Note: the PDK is modified. The flow below ran on IHP SG13G2 with a modified .lib file, in which the cells' delays, pin capacitances and power were randomly rescaled. The results are therefore not those of the original IHP SG13G2. The other PDK files (.lef, .gds, wire RC) are unchanged.

--- config.mk ---
export PLATFORM = ihp-sg13g2
export DESIGN_NAME = tlb_assoc
export DESIGN_NICKNAME = d
export VERILOG_FILES = /design/src/rtl/tlb_pkg.sv /design/src/rtl/tlb_victim_sel.sv /design/src/rtl/tlb_assoc.sv
export SDC_FILE = /design/constraint.sdc
export NUM_CORES = 2
export LEC_CHECK = 0
export BUFFER_PORTS_ARGS = -buffer_cell sg13g2_buf_2
export CAP_MARGIN = 15
export CORE_MARGIN = 22
export CORE_UTILIZATION = 28
export DETAILED_ROUTE_END_ITERATION = 10
export LIB_FILES = /design/modified/sg13g2_stdcell_typ_1p20V_25C.lib
export PLACE_DENSITY_LB_ADDON = 0.15
export SYNTH_ARGS = -nofsm -noshare
export SYNTH_HDL_FRONTEND = slang
export SYNTH_SLANG_ARGS = --single-unit
--- constraint.sdc ---
create_clock -name clk -period 10.5 [get_ports clk]
set_clock_uncertainty 0.15 [all_clocks]
set_input_delay 1.575 -clock clk [delete_from_list [all_inputs] [get_ports clk]]
set_output_delay 1.575 -clock clk [all_outputs]
set_load 0.01 [all_outputs]
--- src/rtl/tlb_pkg.sv ---
// Shared constants and line layout for the associative TLB.
// Default widths mirror the top-level parameter defaults.
package tlb_pkg;

  localparam int PTE_PRESENT_BIT = 0;
  localparam int DEF_ENTRIES     = 16;
  localparam int DEF_PGNO_W      = 52;
  localparam int DEF_ENTRY_W     = 64;
  localparam int DEF_CNT_W       = 32;

  typedef struct packed {
    logic                   valid;
    logic [DEF_PGNO_W-1:0]  pgno;
    logic [DEF_ENTRY_W-1:0] entry;
  } tlb_line_t;

endpackage

--- src/rtl/tlb_victim_sel.sv ---
// Slot selection for fills: lowest free index plus a round-robin
// replacement pointer that only moves when a full TLB evicts.
module tlb_victim_sel #(
  parameter int ENTRIES = 16,
  parameter int IDX_W   = 4
) (
  input  logic               clk,
  input  logic               reset,
  input  logic [ENTRIES-1:0] valid_i,
  input  logic               advance_i,
  output logic [IDX_W-1:0]   free_idx_o,
  output logic               any_free_o,
  output logic [IDX_W-1:0]   victim_o
);

  logic [IDX_W-1:0] ptr_q, ptr_d;

  // Scan high to low so the lowest free slot is the last one assigned.
  always_comb begin
    free_idx_o = '0;
    any_free_o = 1'b0;
    for (int i = ENTRIES - 1; i >= 0; i--) begin
      if (!valid_i[i]) begin
        free_idx_o = IDX_W'(i);
        any_free_o = 1'b1;
      end
    end
  end

  // ENTRIES is a power of two, so natural wrap gives mod ENTRIES.
  always_comb begin
    ptr_d = ptr_q;
    if (advance_i) ptr_d = ptr_q + IDX_W'(1);
  end

  always_ff @(posedge clk) begin
    if (reset) ptr_q <= '0;
    else       ptr_q <= ptr_d;
  end

  assign victim_o = ptr_q;

endmodule

--- src/rtl/tlb_assoc.sv ---
// Fully associative TLB with registered lookup, fill allocation,
// single-page invalidate, flush and saturating hit/miss counters.
module tlb_assoc
  import tlb_pkg::*;
#(
  parameter int ENTRIES = DEF_ENTRIES,
  parameter int PGNO_W  = DEF_PGNO_W,
  parameter int ENTRY_W = DEF_ENTRY_W,
  parameter int CNT_W   = DEF_CNT_W
) (
  input  logic               clk,
  input  logic               reset,
  input  logic               lookup,
  input  logic [PGNO_W-1:0]  pageno,
  output logic               hit,
  output logic               miss,
  output logic [ENTRY_W-1:0] data,
  input  logic               write,
  input  logic [PGNO_W-1:0]  wrpageno,
  input  logic [ENTRY_W-1:0] tableentry,
  input  logic               inval,
  input  logic [PGNO_W-1:0]  invpageno,
  input  logic               flush,
  output logic               full,
  output logic [CNT_W-1:0]   hitcount,
  output logic [CNT_W-1:0]   misscount
);

  localparam int IDX_W = (ENTRIES > 1) ? $clog2(ENTRIES) : 1;

  logic [ENTRIES-1:0]              valid_q, valid_d;
  logic [ENTRIES-1:0][PGNO_W-1:0]  pgno_q;
  logic [ENTRIES-1:0][ENTRY_W-1:0] entry_q;

  logic [ENTRIES-1:0] lk_match, wr_match, iv_match, alloc_sel, wr_sel;
  logic [ENTRY_W-1:0] lk_data;
  logic               lk_any, wr_hit, wr_present, advance, any_free;
  logic [IDX_W-1:0]   free_idx, victim_idx;

  logic               hit_q, miss_q, full_q;
  logic [ENTRY_W-1:0] data_q;
  logic [CNT_W-1:0]   hitcnt_q, misscnt_q;

  // All comparators look at pre-update contents (read-before-write).
  always_comb begin
    lk_data = '0;
    for (int i = 0; i < ENTRIES; i++) begin
      lk_match[i] = valid_q[i] && (pgno_q[i] == pageno) && entry_q[i][PTE_PRESENT_BIT];
      wr_match[i] = valid_q[i] && (pgno_q[i] == wrpageno);
      iv_match[i] = valid_q[i] && (pgno_q[i] == invpageno);
      if (lk_match[i]) lk_data = lk_data | entry_q[i];
    end
  end

  assign lk_any     = |lk_match;
  assign wr_hit     = |wr_match;
  assign wr_present = tableentry[PTE_PRESENT_BIT];

  tlb_victim_sel #(
    .ENTRIES (ENTRIES),
    .IDX_W   (IDX_W)
  ) u_victim (
    .clk        (clk),
    .reset      (reset),
    .valid_i    (valid_q),
    .advance_i  (advance),
    .free_idx_o (free_idx),
    .any_free_o (any_free),
    .victim_o   (victim_idx)
  );

  always_comb begin
    alloc_sel = '0;
    alloc_sel[any_free ? free_idx : victim_idx] = 1'b1;
  end

  // Inval is applied before the write so a same-page write re-validates.
  always_comb begin
    valid_d = valid_q;
    wr_sel  = '0;
    advance = 1'b0;
    if (flush) begin
      valid_d = '0;
    end else begin
      if (inval) valid_d = valid_d & ~iv_match;
      if (write) begin
        if (!wr_present) begin
          valid_d = valid_d & ~wr_match;
        end else begin
          wr_sel  = wr_hit ? wr_match : alloc_sel;
          valid_d = valid_d | wr_sel;
          advance = !wr_hit && !any_free;
        end
      end
    end
  end

  always_ff @(posedge clk) begin
    if (reset) begin
      valid_q   <= '0;
      full_q    <= 1'b0;
      hit_q     <= 1'b0;
      miss_q    <= 1'b0;
      data_q    <= '0;
      hitcnt_q  <= '0;
      misscnt_q <= '0;
    end else begin
      valid_q <= valid_d;
      full_q  <= &valid_d;
      hit_q   <= lookup && lk_any;
      miss_q  <= lookup && !lk_any;
      data_q  <= lookup ? lk_data : '0;
      if (lookup && lk_any && (hitcnt_q != '1))   hitcnt_q  <= hitcnt_q + CNT_W'(1);
      if (lookup && !lk_any && (misscnt_q != '1)) misscnt_q <= misscnt_q + CNT_W'(1);
    end
  end

  always_ff @(posedge clk) begin
    for (int i = 0; i < ENTRIES; i++) begin
      if (wr_sel[i]) begin
        pgno_q[i]  <= wrpageno;
        entry_q[i] <= tableentry;
      end
    end
  end

  assign hit       = hit_q;
  assign miss      = miss_q;
  assign data      = data_q;
  assign full      = full_q;
  assign hitcount  = hitcnt_q;
  assign misscount = misscnt_q;

endmodule

--- ihp-sg13g2_excerpts/config.mk ---
# Excerpt of ihp-sg13g2/config.mk
# The design's config.mk overrides what is set with ?=.
export DONT_USE_CELLS += \
sg13g2_lgcp_1 \
sg13g2_sighold \
sg13g2_slgcp_1 \
sg13g2_dfrbp_2
export MIN_ROUTING_LAYER    ?= Metal2
export MAX_ROUTING_LAYER    ?= Metal5
--- ihp-sg13g2_excerpts/tech.lef ---
# Excerpt of ihp-sg13g2/lef/sg13g2_tech.lef
LAYER Metal1
  TYPE ROUTING ;
  DIRECTION HORIZONTAL ;
  PITCH 0.42 ;
  WIDTH 0.16 ;
END Metal1
LAYER Metal2
  TYPE ROUTING ;
  DIRECTION VERTICAL ;
  PITCH 0.48 ;
  WIDTH 0.20 ;
END Metal2
LAYER Metal3
  TYPE ROUTING ;
  DIRECTION HORIZONTAL ;
  PITCH 0.42 ;
  WIDTH 0.20 ;
END Metal3
LAYER Metal4
  TYPE ROUTING ;
  DIRECTION VERTICAL ;
  PITCH 0.48 ;
  WIDTH 0.20 ;
END Metal4
LAYER Metal5
  TYPE ROUTING ;
  DIRECTION HORIZONTAL ;
  PITCH 0.42 ;
  WIDTH 0.20 ;
END Metal5
# Excerpt of ihp-sg13g2/lef/sg13g2_stdcell.lef
SITE CoreSite
  CLASS CORE ;
  SIZE 0.48 BY 3.78 ;
END CoreSite
--- ihp-sg13g2_excerpts/setRC.tcl ---
# Excerpt of ihp-sg13g2/setRC.tcl
# Resistance in kohm and capacitance in pF, per um of wire. Final timing uses extracted values instead.
set_layer_rc -layer Metal2 -resistance 2.53519E-03 -capacitance 1.69121E-04
set_layer_rc -layer Metal3 -resistance 1.54329E-03 -capacitance 1.82832E-04
set_layer_rc -layer Metal4 -resistance 6.31424E-04 -capacitance 1.66454E-04
set_layer_rc -layer Metal5 -resistance 6.84051E-04 -capacitance 8.57431E-05
set_wire_rc -signal -resistance 2.07259E-03 -capacitance 1.73072E-04
set_wire_rc -clock -resistance 2.48603E-03 -capacitance 1.44812E-04
--- ihp-sg13g2_excerpts/modified/cells.lib ---
/* Modified .lib (not the original IHP SG13G2 values) */
/* Excerpt of the modified library that the flow read. Cells: for some kinds of gate, the type with
   the most total area after synthesis. Some cells of the worst setup path after synthesis are
   included. Delay tables are given for some arcs of that path, cut to the rows and columns near its
   slews and loads. Of an arc's conditions, only those that set its delay on the path are kept. The
   other tables are samples, cut to their first index points. Everything else is left out. */
/* /design/modified/sg13g2_stdcell_typ_1p20V_25C.lib (modified) */
library (sg13g2_stdcell_typ_1p20V_25C) {
  delay_model : table_lookup;
  capacitive_load_unit (1,pf);
  leakage_power_unit : "1pW";
  time_unit : "1ns";
  voltage_unit : "1V";
  nom_voltage : 1.2;
  power_lut_template (POWER_7x7ds1) {
    variable_1 : input_transition_time;
    variable_2 : total_output_net_capacitance;
  }
  lu_table_template (TIMING_DELAY_7x7ds1) {
    variable_1 : input_net_transition;
    variable_2 : total_output_net_capacitance;
  }
  power_lut_template (passive_POWER_7x1ds1) {
    variable_1 : input_transition_time;
  }
  cell (sg13g2_a22oi_1) {
    area : 10.8486;
    cell_leakage_power : 265.232;
    pin (Y) {
      direction : "output";
      function : "!((A1*A2)+(B1*B2))";
      max_capacitance : 0.3;
      timing () {
        related_pin : "A1";
        timing_sense : negative_unate;
        timing_type : combinational;
        cell_rise (TIMING_DELAY_7x7ds1) {
          index_1 ("0.0186, 0.0966");
          index_2 ("0.001, 0.0234");
          values ( \
            "0.089765, 0.308013", \
            "0.136166, 0.363301" \
          );
        }
      }
    }
    pin (A1) {
      direction : "input";
      capacitance : 0.00276221;
    }
    pin (A2) {
      direction : "input";
      capacitance : 0.00275516;
    }
    pin (B1) {
      direction : "input";
      capacitance : 0.0027037;
    }
    pin (B2) {
      direction : "input";
      capacitance : 0.0026837;
    }
  }
  cell (sg13g2_and2_2) {
    area : 10.8864;
    pin (X) {
      direction : "output";
      function : "(A*B)";
      max_capacitance : 0.6;
      timing () {
        related_pin : "A";
        timing_sense : positive_unate;
        timing_type : combinational;
        cell_fall (TIMING_DELAY_7x7ds1) {
          index_1 ("0.0186, 0.0966");
          index_2 ("0.001, 0.0468, 0.078");
          values ( \
            "0.0920307, 0.176611, 0.223262", \
            "0.142391, 0.228364, 0.275274" \
          );
        }
      }
    }
    pin (A) {
      direction : "input";
      capacitance : 0.00215784;
    }
    pin (B) {
      direction : "input";
      capacitance : 0.00217024;
    }
  }
  cell (sg13g2_and4_1) {
    area : 14.5152;
    cell_leakage_power : 265.841;
    pin (X) {
      direction : "output";
      function : "(A*B*C*D)";
      max_capacitance : 0.3;
    }
    pin (A) {
      direction : "input";
      capacitance : 0.0020143;
    }
    pin (B) {
      direction : "input";
      capacitance : 0.00212142;
    }
    pin (C) {
      direction : "input";
      capacitance : 0.00211751;
    }
    pin (D) {
      direction : "input";
      capacitance : 0.00212428;
    }
  }
  cell (sg13g2_buf_1) {
    area : 7.2576;
    cell_leakage_power : 118.039;
    pin (X) {
      direction : "output";
      function : "A";
      max_capacitance : 0.3;
    }
    pin (A) {
      direction : "input";
      capacitance : 0.00221812;
    }
  }
  cell (sg13g2_buf_8) {
    area : 23.5872;
    pin (X) {
      direction : "output";
      function : "A";
      max_capacitance : 2.4;
      timing () {
        related_pin : "A";
        timing_sense : positive_unate;
        timing_type : combinational;
        cell_fall (TIMING_DELAY_7x7ds1) {
          index_1 ("0.0186, 0.0966, 0.174");
          index_2 ("0.001, 0.1872");
          values ( \
            "0.0983436, 0.200591", \
            "0.156309, 0.260444", \
            "0.194902, 0.302412" \
          );
        }
      }
    }
    pin (A) {
      direction : "input";
      capacitance : 0.00839446;
    }
  }
  cell (sg13g2_dfrbpq_1) {
    area : 48.9888;
    cell_leakage_power : 622.83;
    pin (Q) {
      direction : "output";
      function : "IQ";
      max_capacitance : 0.3;
      timing () {
        related_pin : "CLK";
        timing_sense : non_unate;
        timing_type : rising_edge;
        cell_rise (TIMING_DELAY_7x7ds1) {
          index_1 ("0.0186, 0.0966, 0.174");
          index_2 ("0.001, 0.0234");
          values ( \
            "0.26573, 0.376645", \
            "0.329601, 0.441493", \
            "0.373238, 0.484925" \
          );
        }
      }
    }
    pin (CLK) {
      direction : "input";
      capacitance : 0.0026035;
      internal_power () {
        rise_power (passive_POWER_7x1ds1) {
          index_1 ("0.0186, 0.0966, 0.174");
          values ( \
            "0.0131457, 0.012686, 0.0127174" \
          );
        }
      }
    }
    pin (D) {
      direction : "input";
      capacitance : 0.00133444;
    }
    pin (RESET_B) {
      direction : "input";
      capacitance : 0.00478146;
    }
    ff (IQ,IQN) {
      clear : "RESET_B'";
      clocked_on : "CLK";
      next_state : "D";
    }
  }
  cell (sg13g2_inv_1) {
    area : 5.4432;
    cell_leakage_power : 72.4537;
    pin (Y) {
      direction : "output";
      function : "!(A)";
      max_capacitance : 0.3;
      timing () {
        related_pin : "A";
        timing_sense : negative_unate;
        timing_type : combinational;
        cell_rise (TIMING_DELAY_7x7ds1) {
          index_1 ("0.0186, 0.0966, 0.174");
          index_2 ("0.001, 0.0234, 0.039");
          values ( \
            "0.0195365, 0.0806521, 0.12173", \
            "0.0378417, 0.12101, 0.163725", \
            "0.0469863, 0.152978, 0.200675" \
          );
        }
      }
    }
    pin (A) {
      direction : "input";
      capacitance : 0.00278143;
    }
  }
  cell (sg13g2_mux2_1) {
    area : 18.144;
    cell_leakage_power : 428.63;
    pin (X) {
      direction : "output";
      function : "(!S*A0)+(S*A1)";
      max_capacitance : 0.3;
      timing () {
        related_pin : "S";
        timing_sense : negative_unate;
        timing_type : combinational;
        when : "(A0 * !A1)";
        cell_fall (TIMING_DELAY_7x7ds1) {
          index_1 ("0.0186, 0.0966, 0.174");
          index_2 ("0.001, 0.0234");
          values ( \
            "0.196822, 0.290651", \
            "0.244229, 0.337956", \
            "0.274438, 0.367997" \
          );
        }
      }
      internal_power () {
        related_pin : "S";
        rise_power (POWER_7x7ds1) {
          index_1 ("0.0186, 0.0966");
          index_2 ("0.001, 0.0234");
          values ( \
            "0.00934907, 0.00974109", \
            "0.00925499, 0.00962713" \
          );
        }
      }
    }
    pin (A0) {
      direction : "input";
      capacitance : 0.00247469;
    }
    pin (A1) {
      direction : "input";
      capacitance : 0.0025673;
    }
    pin (S) {
      direction : "input";
      capacitance : 0.00449478;
    }
  }
  cell (sg13g2_nand4_1) {
    area : 10.8864;
    cell_leakage_power : 175.818;
    pin (Y) {
      direction : "output";
      function : "!(A*B*C*D)";
      max_capacitance : 0.3;
      timing () {
        related_pin : "A";
        timing_sense : negative_unate;
        timing_type : combinational;
        cell_fall (TIMING_DELAY_7x7ds1) {
          index_1 ("0.0966, 0.174, 0.3294");
          index_2 ("0.001, 0.0234");
          values ( \
            "0.0949435, 0.307231", \
            "0.115941, 0.345129", \
            "0.145994, 0.413619" \
          );
        }
      }
    }
    pin (A) {
      direction : "input";
      capacitance : 0.00287103;
    }
    pin (B) {
      direction : "input";
      capacitance : 0.00301034;
    }
    pin (C) {
      direction : "input";
      capacitance : 0.00302907;
    }
    pin (D) {
      direction : "input";
      capacitance : 0.00299934;
    }
  }
  cell (sg13g2_nor2b_2) {
    area : 12.7008;
    pin (Y) {
      direction : "output";
      function : "!(A+!B_N)";
      max_capacitance : 0.6;
      timing () {
        related_pin : "B_N";
        timing_sense : positive_unate;
        timing_type : combinational;
        cell_fall (TIMING_DELAY_7x7ds1) {
          index_1 ("0.0186, 0.0966");
          index_2 ("0.001, 0.0468");
          values ( \
            "0.107876, 0.199857", \
            "0.164534, 0.25813" \
          );
        }
      }
    }
    pin (A) {
      direction : "input";
      capacitance : 0.00606867;
    }
    pin (B_N) {
      direction : "input";
      capacitance : 0.0028681;
    }
  }
  cell (sg13g2_nor4_1) {
    area : 10.8864;
    cell_leakage_power : 141.662;
    pin (Y) {
      direction : "output";
      function : "!(A+B+C+D)";
      max_capacitance : 0.3;
    }
    pin (A) {
      direction : "input";
      capacitance : 0.00319582;
    }
    pin (B) {
      direction : "input";
      capacitance : 0.00321321;
    }
    pin (C) {
      direction : "input";
      capacitance : 0.00318039;
    }
    pin (D) {
      direction : "input";
      capacitance : 0.00303087;
    }
  }
  cell (sg13g2_o21ai_1) {
    area : 9.072;
    cell_leakage_power : 195.026;
    pin (Y) {
      direction : "output";
      function : "!((A1+A2)*B1)";
      max_capacitance : 0.3;
      timing () {
        related_pin : "A2";
        timing_sense : negative_unate;
        timing_type : combinational;
        cell_rise (TIMING_DELAY_7x7ds1) {
          index_1 ("0.0186, 0.0966, 0.174");
          index_2 ("0.001, 0.0234");
          values ( \
            "0.100592, 0.372146", \
            "0.151184, 0.433426", \
            "0.186692, 0.493287" \
          );
        }
      }
    }
    pin (A1) {
      direction : "input";
      capacitance : 0.0034727;
    }
    pin (A2) {
      direction : "input";
      capacitance : 0.00344082;
    }
    pin (B1) {
      direction : "input";
      capacitance : 0.00330592;
    }
  }
  cell (sg13g2_or2_1) {
    area : 9.072;
    cell_leakage_power : 202.215;
    pin (X) {
      direction : "output";
      function : "(A+B)";
      max_capacitance : 0.3;
      timing () {
        related_pin : "A";
        timing_sense : positive_unate;
        timing_type : combinational;
        cell_rise (TIMING_DELAY_7x7ds1) {
          index_1 ("0.0186, 0.0966");
          index_2 ("0.001, 0.0234, 0.039");
          values ( \
            "0.077786, 0.168831, 0.228768", \
            "0.129072, 0.220839, 0.280849" \
          );
        }
      }
    }
    pin (A) {
      direction : "input";
      capacitance : 0.00227125;
    }
    pin (B) {
      direction : "input";
      capacitance : 0.00211335;
    }
  }
  cell (sg13g2_tiehi) {
    area : 7.2576;
    cell_leakage_power : 112.648;
    pin (L_HI) {
      direction : "output";
      function : "1";
    }
  }
  cell (sg13g2_xnor2_1) {
    area : 14.5152;
    pin (Y) {
      direction : "output";
      function : "!(A^B)";
      max_capacitance : 0.3;
      timing () {
        related_pin : "B";
        timing_sense : positive_unate;
        timing_type : combinational;
        when : "A";
        cell_rise (TIMING_DELAY_7x7ds1) {
          index_1 ("0.0186, 0.0966");
          index_2 ("0.001, 0.0234");
          values ( \
            "0.116403, 0.230672", \
            "0.171566, 0.288412" \
          );
        }
      }
    }
    pin (A) {
      direction : "input";
      capacitance : 0.00646506;
    }
    pin (B) {
      direction : "input";
      capacitance : 0.00585156;
    }
  }
  cell (sg13g2_xor2_1) {
    area : 14.5152;
    cell_leakage_power : 229.173;
    pin (X) {
      direction : "output";
      function : "(A^B)";
      max_capacitance : 0.3;
      internal_power () {
        related_pin : "B";
        rise_power (POWER_7x7ds1) {
          index_1 ("0.0186, 0.0966");
          index_2 ("0.001, 0.0234, 0.039");
          values ( \
            "0.00586302, 0.00551756, 0.00533895", \
            "0.00528805, 0.00524224, 0.00512685" \
          );
        }
      }
    }
    pin (A) {
      direction : "input";
      capacitance : 0.00660706;
    }
    pin (B) {
      direction : "input";
      capacitance : 0.00590595;
    }
  }
}
Results with the modified .lib:
# == Yosys cells after proc, flatten, opt, wreduce, memory -nomap -nowiden ==
# Cells that the tools add are included.
# word_totals
register_bits,2007
out_inout_bits,131
# op_classes
addsub,3
n_lt_le_gt_ge,2
n_eq_ne,50
n_mux,63
n_bitwise,21
n_reduce_logical,77
# op_table
op,n
equality test 52 bit,48
2-to-1 mux 64 bit,16
OR 64 bit,15
2-to-1 mux 16 bit,9
logical AND 1 bit,70
2-to-1 mux 4 bit,17
adder 32 x 1 -> 32 bit (second input constant),2
!= test 32 bit (second input constant),2
bitwise AND 16 bit,2
inverter 16 bit,2
OR reduction 16 bit,2
2-to-1 mux 1 bit,20
OR 16 bit,1
AND reduction 16 bit,1
< comparator 4 x 5 -> 1 bit (second input constant),1
adder 4 x 1 -> 4 bit (second input constant),1
demux 1 bit (select 4 bit),1
greater-or-equal comparator 4 x 1 -> 1 bit (second input constant),1
logical NOT 1 bit,3
OR reduction 2 bit,1
inverter 1 bit,1

# == Longest topological paths before layout ==
# logic_depth
ltp_word,34
depth_mapped,19

# == By module ==
# A second synthesis with hierarchy kept.
# unflattened
cells_unflattened,12272
area_unflattened_um2,230119.9
# by_module_without_submodules
module,instances,cells_each,area_per_inst_um2,seq_area_each_um2
tlb_assoc,1,12222,229497.6,98124.6
tlb_victim_sel,1,50,622.3,196.0

# == Worst setup path after synthesis ==
# OpenSTA, ideal clock, no wires.
# synth_path
path_kind,input port to flip-flop
start,input wrpageno[43]
end,register pgno_q[475] (netlist bit)
setup_ns,0.217
arrival_ns,4.621
t_required_ns,10.133
setup_slack_ns,5.512
stages,18
path_cell_list,buf_16 -> buf_16 -> buf_16 -> xnor2_1 -> nand4_1 -> nor4_2 -> nand4_1 -> nor4_2 -> nor4_2 -> buf_8 -> and2_2 -> buf_8 -> nor2b_2 -> o21ai_1 -> buf_4 -> buf_16 -> buf_16 -> mux2_1
# synth_via
elab_chain_cells,7
elab_cells_between_ends,37
cone_classes,eq/ne (16); mux (4); reduce/logical (17)
# synth_lines
item,line,text
start: declaration,tlb_assoc.sv:19,"input logic [PGNO_W-1:0] wrpageno,"
equality test 52 bit,tlb_assoc.sv:49,wr_match[i] = valid_q[i] && (pgno_q[i] == wrpageno);
logical AND 1 bit,tlb_assoc.sv:49,
OR reduction 16 bit,tlb_assoc.sv:56,assign wr_hit = |wr_match;
2-to-1 mux 16 bit (*),tlb_assoc.sv:90,wr_sel = wr_hit ? wr_match : alloc_sel;
2-to-1 mux 16 bit (*),tlb_assoc.sv:87,if (!wr_present) begin
2-to-1 mux 16 bit (*),tlb_assoc.sv:86,if (write) begin
2-to-1 mux 16 bit (*),tlb_assoc.sv:82,if (flush) begin
end signal: indexed assignment,tlb_assoc.sv:121,pgno_q[i] <= wrpageno;
end: declaration,tlb_assoc.sv:32,logic [ENTRIES-1:0][PGNO_W-1:0] pgno_q;
# Mark *: on every way between the ends. The rest lies on a longest branch, timed or not.
# A chain may end at the register's enable or synchronous reset.

# == Worst setup path after layout ==
# layout_path
start,input wrpageno[43]
end,register pgno_q[214] (netlist bit)
# The elaborated chain is that of the path after synthesis.

# == Cells and area after synthesis, for the excerpt's cell types ==
# synth_cell_usage
cell,n,total_area_um2
dfrbpq_1,2007,98320.5
mux2_1,1810,32840.6
xor2_1,1023,14849.0
xnor2_1,804,11670.2
a22oi_1,786,8527.0
buf_1,1069,7758.4
buf_8,275,6486.5
nand4_1,536,5835.1
nor4_1,380,4136.8
inv_1,506,2754.3
o21ai_1,145,1315.4
and4_1,46,667.7
or2_1,21,190.5
nor2b_2,2,25.4
and2_2,1,10.9
tiehi,1,7.3
other types (23),1921,20747.7
total,11333,216143.3

# == Slew, load and delay along the worst setup path after synthesis ==
# OpenSTA, ideal clock, no wires.
# synth_path_start
path_kind,input port to flip-flop
input_arrival_ns,1.5750
# synth_path_arcs
cell,arc,edge_in_out,input_transition_ns,output_load_pF,cell_delay_ns
buf_16,A to X,rise to rise,0.0000,0.0493,0.0882
buf_16,A to X,rise to rise,0.0396,0.0681,0.1239
buf_16,A to X,rise to rise,0.0493,0.0289,0.1191
xnor2_1,B to Y,rise to rise,0.0353,0.0031,0.1391
nand4_1,D to Y,rise to fall,0.1022,0.0061,0.1729
nor4_2,B to Y,fall to rise,0.1325,0.0029,0.2325
nand4_1,A to Y,rise to fall,0.1535,0.0094,0.1942
nor4_2,B to Y,fall to rise,0.1756,0.0120,0.3329
nor4_2,B to Y,rise to fall,0.2703,0.0082,0.1729
buf_8,A to X,fall to fall,0.1157,0.0156,0.1741
and2_2,A to X,fall to fall,0.0392,0.0082,0.1188
buf_8,A to X,fall to fall,0.0383,0.0190,0.1229
nor2b_2,B_N to Y,fall to fall,0.0365,0.0066,0.1322
o21ai_1,A2 to Y,fall to rise,0.0441,0.0038,0.1513
buf_4,A to X,rise to rise,0.1368,0.0340,0.2428
buf_16,A to X,rise to rise,0.0853,0.1189,0.1745
buf_16,A to X,rise to rise,0.0711,0.0454,0.1407
mux2_1,S to X,rise to fall,0.0430,0.0013,0.2131
# synth_capture
arrival_ns,4.6211
t_required_ns,10.1327
setup_slack_ns,5.5116

Results with the modified .lib:
==> impl_metrics.ini <==
[floorplanning]
start_util_pct = 28.1
dieHeight_um = 923
ios = 357
taps = 0
rows = 232
die_w_um = 923
die_area_um2 = 851000
core-area_um2 = 770000

[worst_setup_path]
path_cells = buf_2, buf_2, buf_1, xor2_1, nor4_1, nand4_1, nor3_1, a22oi_1, nand4_1, nor4_2, nand2_1, a21oi_1, buf_2, buf_1, buf_1, mux2_1
arrival_ns = 8.97
slowest_stage = a21oi_1
regToRegEndpoint = pgno_q[214]$_DFFE_PP_
ff2ff_path_depth = 14
critPathMaxFanout = 9
r2r_slack_ns = 2.71
critical_path_required_ns = 10.98
worst_setup_path_start_kind = primary input
worst-path-buf-inv = 6
crit_cells = 16
cp_top_family = buffers and inverters
max_stage_delay_ns = 1.47
path_class = primary input to flop
endpoint_kind = flop
r2r_start = pgno_q[627]$_DFFE_PP_

[drt]
routedWlPerCell_um = 68.0
drtIter0Drc = 12000
viasPerCell = 7.25
wl_metal2_um = 379000
drt_first_pass_iters = 6
drc_errors = 0
metal4_length_um = 97600
ant_nets = 0
vias = 97700
wl_metal3_um = 421000
drt_wl_total_um = 916000

[global_route]
antenna_found_initial = 53
grt_usage_pct = 13.2
grt_pass1_wl_um = 1150000
first_global_vias = 93100
grt_max_degree = 17
grt_overflow = 0

[cells_and_area]
drive_gt1_share_pct = 7.40
fin_nets = 13700
layout_common_cells = dfrbpq_1, tiehi, mux2_1
area_growth_pct = 9.74
stdcell_area_um2 = 237000
fillers = 50500

[clock_network]
root_buffer = buf_16
clkTransAtPathRegs_ns = 0.04
cts-htree-levels = 6
clock_sinks = 2007
clk_latency_ns = 0.90
cts_inserted_buffers = 321
cts_buffer_depth = 4
cts_tree = built
cts_setup_buffers = 0
cts_resized = 0
holdBufCountCts = 0

[timing]
period_needed_ns = 8.49
rsz0062_at_grt = no
tns_ns = 0
max_clock_freq_ghz = 0.118
fin_crit_sh_pct = 80.8
tightest_slew_ns = 1.90
maxSlewHeadroom_pct = 24.3
drv_fanout = 11
hold_viol = 0
setup_viol = 0
slew_viol_final = 0

[place]
placed_area_um2 = 222000
finalWeightedCongestion = 0.656
port_buffers = 356
dp_hpwl_um = 709000

[synthesis]
synth.cell_area_um2 = 216000
synth_cell_type_count = 39
synth_cells = 11300
ys_ff_latch = 2007
yosys_warnings = 1
ys_seq_area_share_pct = 45.5
syn_area_per_cell_um2 = 19.1

[status]
violations = max-fanout violations
status = complete, but fails checks

[power_and_ir_drop]
powerDensity_nw_per_um2 = 86.3
ir_worst_vdd_mv = 2.36
leakagePower_uw = 65.1

[min_path]
holdPathStages = 1
hold_path_class = flop to flop
min_from = entry_q[704]$_DFFE_PP_
whs_endpoint = entry_q[704]$_DFFE_PP_

[job]
drv_cap = 0
-- synth_stat cells --
cell type	instances	area [um2]
a21o_1	11	140
a21oi_1	120	1090
a21oi_2	2	29.0
a221oi_1	112	1630
a22oi_1	786	8530
and2_1	39	354
and2_2	1	10.9
and3_1	11	140
and4_1	46	668
buf_1	1069	7760
buf_16	58	2630
buf_2	289	2620
buf_4	155	2250
buf_8	275	6490
dfrbpq_1	2007	98300
inv_1	506	2750
inv_2	3	21.8
mux2_1	1810	32800
nand2_1	255	1850
nand2_2	2	21.8
nand2b_1	150	1360
nand3_1	57	517
nand3b_1	6	76.2
nand4_1	536	5840
nor2_1	191	1390
nor2_2	9	98.0
nor2b_1	345	3130
nor2b_2	2	25.4
nor3_1	56	508
nor3_2	3	49.0
nor4_1	380	4140
nor4_2	26	566
o21ai_1	145	1320
or2_1	21	191
or3_1	12	152
or4_1	9	131
tiehi	1	7.26
xnor2_1	804	11700
xor2_1	1023	14800
-- worst max-delay path by stage --
stage / startpoint / endpoint / slack (ns)
final: wrpageno[43] / pgno_q[214]$_DFFE_PP_ / 2.01
after floorplan: wrpageno[43] / pgno_q[475]$_DFFE_PP_ / 5.51
after detailed placement: wrpageno[11] / pgno_q[214]$_DFFE_PP_ / 1.21
after global placement: wrpageno[43] / pgno_q[214]$_DFFE_PP_ / 1.21
after CTS: wrpageno[11] / pgno_q[238]$_DFFE_PP_ / 2.30
after global routing: wrpageno[43] / pgno_q[238]$_DFFE_PP_ / 1.89
-- registers in the layout (all words and copies together) (netlist names) --
name and count:
hitcount 32, misscount 32, miss 1, full 1, hit 1, data 64, entry_q 1024, pgno_q 832
u_victim.victim_o 4, valid_q 16
-- power by group --
part	switching (uW)	internal, uW	total (uW)
registers	172	12500	12700
clock network	2580	3780	6420
logic	1000	370	1370
-- routing by layer --
| metal | track usage (%) | vias to the layer above | share of wire, % |
|---|---|---|---|
| Metal5 | 0.631 | - | 2.0 |
| Metal4 | 2.66 | 941 | 11 |
| Metal3 | 22.5 | 6940 | 46 |
| Metal2 | 27.7 | 47400 | 41 |
| Metal1 | - | 42400 | - |
-- metrics by stage --
step | hold WS, ns | total power [uW] | util [%] | cells | worst slack [ns]
finish | 0.323 | 20500 | 30.8 | 13500 | 2.01
global route | 0.346 | 20800 | 30.8 | 13400 | 1.89
CTS | 0.321 | 20300 | 30.8 | 13400 | 2.30
floorplan | 0.264 | 13500 | - | 13300 | 5.51
global placement | 0.290 | 14100 | 28.9 | 13100 | 1.21
detailed placement | 0.300 | 14100 | 28.9 | 13100 | 1.21
-- cells by family (layout without fill, tap and decap cells) --
family	Yosys count	in the layout	share of synthesized area, %
mux	1810	1810	15.2
xor+xnor	1827	1827	12.3
compound gates	1176	1176	5.89
buf+inv	2355	2455	11.3
other cells	1	2043	0.00336
flops	2007	2007	45.5
simple gates	2157	2157	9.81
-- area by class of cell --
class | instances | area (um2) | area share (%)
multi-input combinational | 6970 | 93300 | 39.3
clock inverter | 2 | 18.1 | 0.00765
sequential | 2007 | 98300 | 41.4
clock buffer | 326 | 14800 | 6.22
timing repair buffer | 1618 | 13300 | 5.59
tie | 2007 | 14600 | 6.14
antenna | 36 | 196 | 0.0826
inverter | 509 | 2780 | 1.17
Note: power is estimated with default switching activity, not from simulation.
